**src/rtl/ext_int_arbiter_if.sv**
```systemverilog
// CPU-side interrupt handshake bundle for ext_int_arbiter: request/id/in-service
// from the arbiter, ack/done from the core's interrupt entry logic.
interface ext_int_arbiter_if #(
  parameter int unsigned N_SRC = 4
);
  localparam int unsigned ID_W = $clog2(N_SRC);

  logic            int_req;
  logic [ID_W-1:0] int_id;
  logic            in_service;
  logic            int_ack;
  logic            int_done;

  modport master (
    output int_req,
    output int_id,
    output in_service,
    input  int_ack,
    input  int_done
  );

  modport slave (
    input  int_req,
    input  int_id,
    input  in_service,
    output int_ack,
    output int_done
  );
endinterface

```
**src/rtl/ext_int_arbiter.sv**
```systemverilog
// External interrupt arbiter: latches source pulses into a pending register and
// serves one at a time. Define EXT_INT_ROUND_ROBIN_EN for rotating priority.
module ext_int_arbiter #(
  parameter int unsigned N_SRC = 4
) (
  input  logic             clk,
  input  logic             rst_n,
  input  logic [N_SRC-1:0] src_pulse,
  input  logic [N_SRC-1:0] src_mask,
  input  logic             gie,
  output logic [N_SRC-1:0] pending,
  ext_int_arbiter_if.master cpu
);
  localparam int unsigned ID_W = $clog2(N_SRC);

  typedef enum logic [1:0] {
    IDLE    = 2'd0,
    REQ     = 2'd1,
    SERVICE = 2'd2
  } state_t;

  state_t           state, state_nxt;
  logic             int_req_q, int_req_nxt;
  logic [ID_W-1:0]  int_id_q, int_id_nxt;
  logic             in_service_q, in_service_nxt;
  logic [N_SRC-1:0] pending_q, pending_nxt;
  logic [N_SRC-1:0] eligible;
  logic [N_SRC-1:0] clr;
  logic             sel_found;
  logic [ID_W-1:0]  sel_id;
  logic [ID_W-1:0]  search_start;

  assign eligible = pending_q & src_mask;

`ifdef EXT_INT_ROUND_ROBIN_EN
  logic [ID_W-1:0] rr_ptr, rr_ptr_nxt;

  // Search begins just after the last granted source, wrapping at N_SRC.
  always_comb begin
    if (rr_ptr == ID_W'(N_SRC - 1)) search_start = '0;
    else                            search_start = rr_ptr + ID_W'(1);
  end
`else
  assign search_start = '0;
`endif

  // First eligible source in search order, starting at search_start.
  always_comb begin
    int unsigned idx;
    idx       = 0;
    sel_found = 1'b0;
    sel_id    = '0;
    for (int unsigned k = 0; k < N_SRC; k++) begin
      idx = (32'(search_start) + k) % N_SRC;
      if (!sel_found && eligible[ID_W'(idx)]) begin
        sel_found = 1'b1;
        sel_id    = ID_W'(idx);
      end
    end
  end

  // Next-state and registered-output logic; only the handshake input that
  // matches the current state is acted on.
  always_comb begin
    state_nxt      = state;
    int_req_nxt    = int_req_q;
    int_id_nxt     = int_id_q;
    in_service_nxt = in_service_q;
    clr            = '0;
`ifdef EXT_INT_ROUND_ROBIN_EN
    rr_ptr_nxt     = rr_ptr;
`endif
    case (state)
      IDLE: begin
        if (gie && sel_found) begin
          state_nxt   = REQ;
          int_req_nxt = 1'b1;
          int_id_nxt  = sel_id;
        end
      end
      REQ: begin
        if (cpu.int_ack) begin
          state_nxt      = SERVICE;
          int_req_nxt    = 1'b0;
          in_service_nxt = 1'b1;
          clr[int_id_q]  = 1'b1;
`ifdef EXT_INT_ROUND_ROBIN_EN
          rr_ptr_nxt     = int_id_q;
`endif
        end
      end
      SERVICE: begin
        if (cpu.int_done) begin
          state_nxt      = IDLE;
          in_service_nxt = 1'b0;
        end
      end
      default: state_nxt = IDLE;
    endcase
    // A new pulse overrides a same-cycle acceptance clear.
    pending_nxt = (pending_q & ~clr) | (src_pulse & src_mask);
  end

  always_ff @(posedge clk or negedge rst_n) begin
    if (!rst_n) begin
      state        <= IDLE;
      int_req_q    <= 1'b0;
      int_id_q     <= '0;
      in_service_q <= 1'b0;
      pending_q    <= '0;
`ifdef EXT_INT_ROUND_ROBIN_EN
      rr_ptr       <= ID_W'(N_SRC - 1);
`endif
    end else begin
      state        <= state_nxt;
      int_req_q    <= int_req_nxt;
      int_id_q     <= int_id_nxt;
      in_service_q <= in_service_nxt;
      pending_q    <= pending_nxt;
`ifdef EXT_INT_ROUND_ROBIN_EN
      rr_ptr       <= rr_ptr_nxt;
`endif
    end
  end

  assign cpu.int_req    = int_req_q;
  assign cpu.int_id     = int_id_q;
  assign cpu.in_service = in_service_q;
  assign pending        = pending_q;
endmodule

```
**src/flat_wrapper.sv**
```systemverilog
// flat-port wrapper written by rule: the top's interface ports become plain ports
module ext_int_arbiter_flat 
#(
  parameter int unsigned N_SRC = 4
)
  (clk, rst_n, src_pulse, src_mask, gie, pending, cpu_int_req, cpu_int_id, cpu_in_service, cpu_int_ack, cpu_int_done);
  ext_int_arbiter_if #(.N_SRC(N_SRC)) cpu_i ();
  input  logic clk;
  input  logic rst_n;
  input  logic [N_SRC-1:0] src_pulse;
  input  logic [N_SRC-1:0] src_mask;
  input  logic gie;
  output logic [N_SRC-1:0] pending;
  output wire logic [$bits(cpu_i.int_req)-1:0] cpu_int_req;
  output wire logic [$bits(cpu_i.int_id)-1:0] cpu_int_id;
  output wire logic [$bits(cpu_i.in_service)-1:0] cpu_in_service;
  input wire logic [$bits(cpu_i.int_ack)-1:0] cpu_int_ack;
  input wire logic [$bits(cpu_i.int_done)-1:0] cpu_int_done;
  assign cpu_int_req = cpu_i.int_req;
  assign cpu_int_id = cpu_i.int_id;
  assign cpu_in_service = cpu_i.in_service;
  assign cpu_i.int_ack = cpu_int_ack;
  assign cpu_i.int_done = cpu_int_done;
  ext_int_arbiter #(.N_SRC(N_SRC)) u_core (.clk(clk), .rst_n(rst_n), .src_pulse(src_pulse), .src_mask(src_mask), .gie(gie), .pending(pending), .cpu(cpu_i));
endmodule
```
**config.mk**
```make
export PLATFORM = ihp-sg13g2
export DESIGN_NAME = ext_int_arbiter_flat
export DESIGN_NICKNAME = d
export VERILOG_FILES = /design/src/rtl/ext_int_arbiter_if.sv /design/src/rtl/ext_int_arbiter.sv /design/src/flat_wrapper.sv
export SDC_FILE = /design/constraint.sdc
export NUM_CORES = 1
export LEC_CHECK = 0
export BUFFER_PORTS_ARGS = -buffer_cell sg13g2_buf_2
export CAP_MARGIN = 10
export CELL_PAD_IN_SITES_DETAIL_PLACEMENT = 0
export CELL_PAD_IN_SITES_GLOBAL_PLACEMENT = 1
export CORE_AREA = 22 22 85 88
export CTS_BUF_LIST = sg13g2_buf_8
export DETAILED_ROUTE_END_ITERATION = 6
export DIE_AREA = 0 0 107 110
export HOLD_SLACK_MARGIN = 0.1
export PLACE_DENSITY_LB_ADDON = 0.1
export SYNTH_ARGS = -nofsm -noshare
export SYNTH_HDL_FRONTEND = slang
export SYNTH_SLANG_ARGS = --single-unit
```
**constraint.sdc**
```tcl
create_clock -name clk -period 1 [get_ports clk]
set_input_delay 0.3 -clock clk [delete_from_list [all_inputs] [get_ports clk]]
set_output_delay 0.3 -clock clk [all_outputs]
set_load 0.05 [all_outputs]
```
==> results.sh <==
export IMPL_grt_pass1_wl_mm=3.30
export IMPL_clk_path_buf_depth=2
export IMPL_leakage_uw=0.185
export IMPL_fill_cells=293
export IMPL_final_cell_mix="21 x buf_2, 10 x o21ai_1, 10 x dfrbpq_1"
export IMPL_finalCritPeriodShare_pct=83.3
export IMPL_fp_dieArea_um2=11800
export IMPL_ordered_list_of_cells_on_the_worst_path="buf_2"
export IMPL_fin_worst_hold_slack_ns=0.296
export IMPL_power_density_of_the_placed_cells_nw_per_um2=1450
export IMPL_final_layout_size_suffix_gt1_share_pct=31.2
export IMPL_gp_congestion=0.492
export IMPL_post_cts_hold_buffer_count=0
export IMPL_fmax_mhz=1200
export IMPL_cts_inserted_buffers=3
export IMPL_worstMarginPinSlew_ns=0.154
export IMPL_hpwlAfterDp_mm=1.76
export IMPL_syn_mean_instance_area_um2=16.6
export IMPL_hold_fails_final_rpt=0
export IMPL_tap_cell_count=0
export IMPL_dieHeight_um=110
export IMPL_reg2reg_to="u_core.pending[0]"
export IMPL_number_of_antenna_violations_at_the_first_check_in_global_routing=0
export IMPL_cp_buffers_inverters=1
export IMPL_design_final_nets=92
export IMPL_min_delay_path_class="reg2reg"
export IMPL_worst_path_max_delay_cell="dfrbpq_1"
export IMPL_core_area_um2=4040
export IMPL_r2r_cells=4
export IMPL_run_status="finished clean"
export IMPL_drv_fanout=0
export IMPL_row_count=17
export IMPL_post_route_drc_count=0
export IMPL_cpLargestDelayFamily="flip-flops"
export IMPL_critPathMaxFanout=6
export IMPL_area_delta_synth_final_pct=31.1
export IMPL_detailroute_wirelength_metal3_um=947
export IMPL_max_cap_violations=0
export IMPL_synth_lib_cells_used_distinct=10
export IMPL_layout_min_cycle_time_ns=0.833
export IMPL_drtIter0Drc=8
export IMPL_cts_resized=0
export IMPL_gr_usage_all_layers_pct=2.69
export IMPL_rsz0062_at_grt="false"
export IMPL_whs_path_depth=2
export IMPL_num_io_pins=21
export IMPL_synth_warning_count=1
export IMPL_start_util_pct=21.4
export IMPL_wirelength_per_cell_um=27.2
export IMPL_cts_htree_levels=1
export IMPL_maximum_number_of_pins_on_one_net_before_global_route_repair=9
export IMPL_chipWidth_um=107
export IMPL_clock_sink_count=10
export IMPL_synth_net_count=65
export IMPL_critPathArrivalTime_ns=0.53
export IMPL_hp_start="u_core.cpu.int_req"
export IMPL_setup_viol_count_final=0
export IMPL_postSynthRegisterBits=10
export IMPL_worst_clock_skew_ns=0.000168
export IMPL_routed_via_count=443
export IMPL_cp_end_kind="output pin"
export IMPL_metal4RoutedLength_um=7
export IMPL_critical_path_startpoint_type="register"
export IMPL_timing_rr_start="u_core.state[0]"
export IMPL_fin_tns_setup_ns=0
export IMPL_io_buffers=20
export IMPL_globalRouteOverflowTotal=0
export IMPL_clock_latency_ns=0.12
export IMPL_synthesis_instances=52
export IMPL_first_pass_iters=3
export IMPL_first_global_vias=500
export IMPL_most_common_cell_after_layout_fill_and_taps_aside="buf_2"
export IMPL_postRouteAntennaNets=0
export IMPL_avgViaCountPerCell=5.75
export IMPL_slew_violations=0
export IMPL_vdd_ir_drop_worst_uv=5260
export IMPL_cts_root_buffer_cell="buf_8"
export IMPL_routed_wirelength_mm=2.10
export IMPL_tritoncts="done"
export IMPL_crit_required_ns=0.70
export IMPL_cts_post_setup_buffers_inserted=0
export IMPL_worst_setup_path_type="reg2out"
export IMPL_hold_end="u_core.cpu.int_req"
export IMPL_synth_yosys_seq_area_share_pct=56.7
export IMPL_drt_metal2_wl_mm=1.14
export IMPL_r2r_slack_ns=0.28
export IMPL_insertedDiodeCount=0
export IMPL_cpPeakStageDelay_ns=0.23
export IMPL_synthesis_area_um2=864
export IMPL_clk_pin_slew_worst_paths_ns=0.02
export IMPL_worst_slew_margin_rel_pct=93.9
-- state kept, by name (all words and copies together), names as in the netlist --
| name | flops |
|---|---|
| u_core.cpu.in_service | 1 |
| u_core.cpu.int_id | 2 |
| u_core.cpu.int_req | 1 |
| u_core.pending | 4 |
| u_core.state | 2 |
-- layout make-up --
| cell class | instances | area [µm²] | area share [%] |
|---|---|---|---|
| Clock buffer | 3 | 70.8 | 6.25 |
| Inverter | 4 | 21.8 | 1.92 |
| Multi-Input combinational cell | 38 | 352 | 31.1 |
| Sequential cell | 10 | 490 | 43.3 |
| Timing Repair Buffer | 22 | 198 | 17.5 |
-- how the worst max path moves through the flow --
stage	startpoint	endpoint	slack, ns	depth (start not counted)
floorplan	u_core.pending[2]	u_core.cpu.int_id[1]	0.22	3
global placement	cpu_int_ack	u_core.pending[2]	0.14	5
detailed placement	cpu_int_ack	u_core.pending[2]	0.15	5
CTS	u_core.pending[1]	pending[1]	0.16	1
global route	u_core.pending[1]	pending[1]	0.13	1
finish	u_core.pending[1]	pending[1]	0.17	1
-- metrics by stage --
| stage | power [µW] | instances | worst slack [ns] | cell area [µm²] | util, % |
|---|---|---|---|---|---|
| 5_1_grt | 1730 | 77 | 0.133 | 1130 | 28.0 |
| 2_1_floorplan | 1150 | 52 | 0.220 | 864 | - |
| 3_3_place_gp | 1340 | 74 | 0.137 | 1060 | 26.3 |
| 3_5_place_dp | 1340 | 74 | 0.149 | 1060 | 26.3 |
| 6_report | 1640 | 77 | 0.167 | 1130 | 28.0 |
| 4_1_cts | 1660 | 77 | 0.158 | 1130 | 28.0 |
-- power breakdown --
group / internal, µW / switching [µW]
registers: 714 / 95.0
logic: 174 / 339
clock network: 221 / 98.8
-- routing by layer --
layer	track usage (%)	share of wire [%]	vias to the layer above
Metal1	-	-	245
Metal4	0	0.33	0
Metal5	0	0	-
Metal3	4.30	45	2
Metal2	6.70	54	196
-- synthesized netlist by cell type --
| library cell | count | area [µm²] |
|---|---|---|
| dfrbpq_1 | 10 | 490 |
| a22oi_1 | 9 | 97.6 |
| nor2_1 | 2 | 14.5 |
| nand2_1 | 9 | 65.3 |
| nand2b_1 | 1 | 9.07 |
| inv_1 | 4 | 21.8 |
| nand3b_1 | 3 | 38.1 |
| and2_1 | 3 | 27.2 |
| a21oi_1 | 1 | 9.07 |
| o21ai_1 | 10 | 90.7 |
-- cells by family after synthesis --
logic type / count (synthesis) / share of synthesized area (%)
compound gates: 20 / 22.9
buf+inv: 4 / 2.52
flops: 10 / 56.7
simple gates: 18 / 17.9
(Power assumes the default switching activity.)
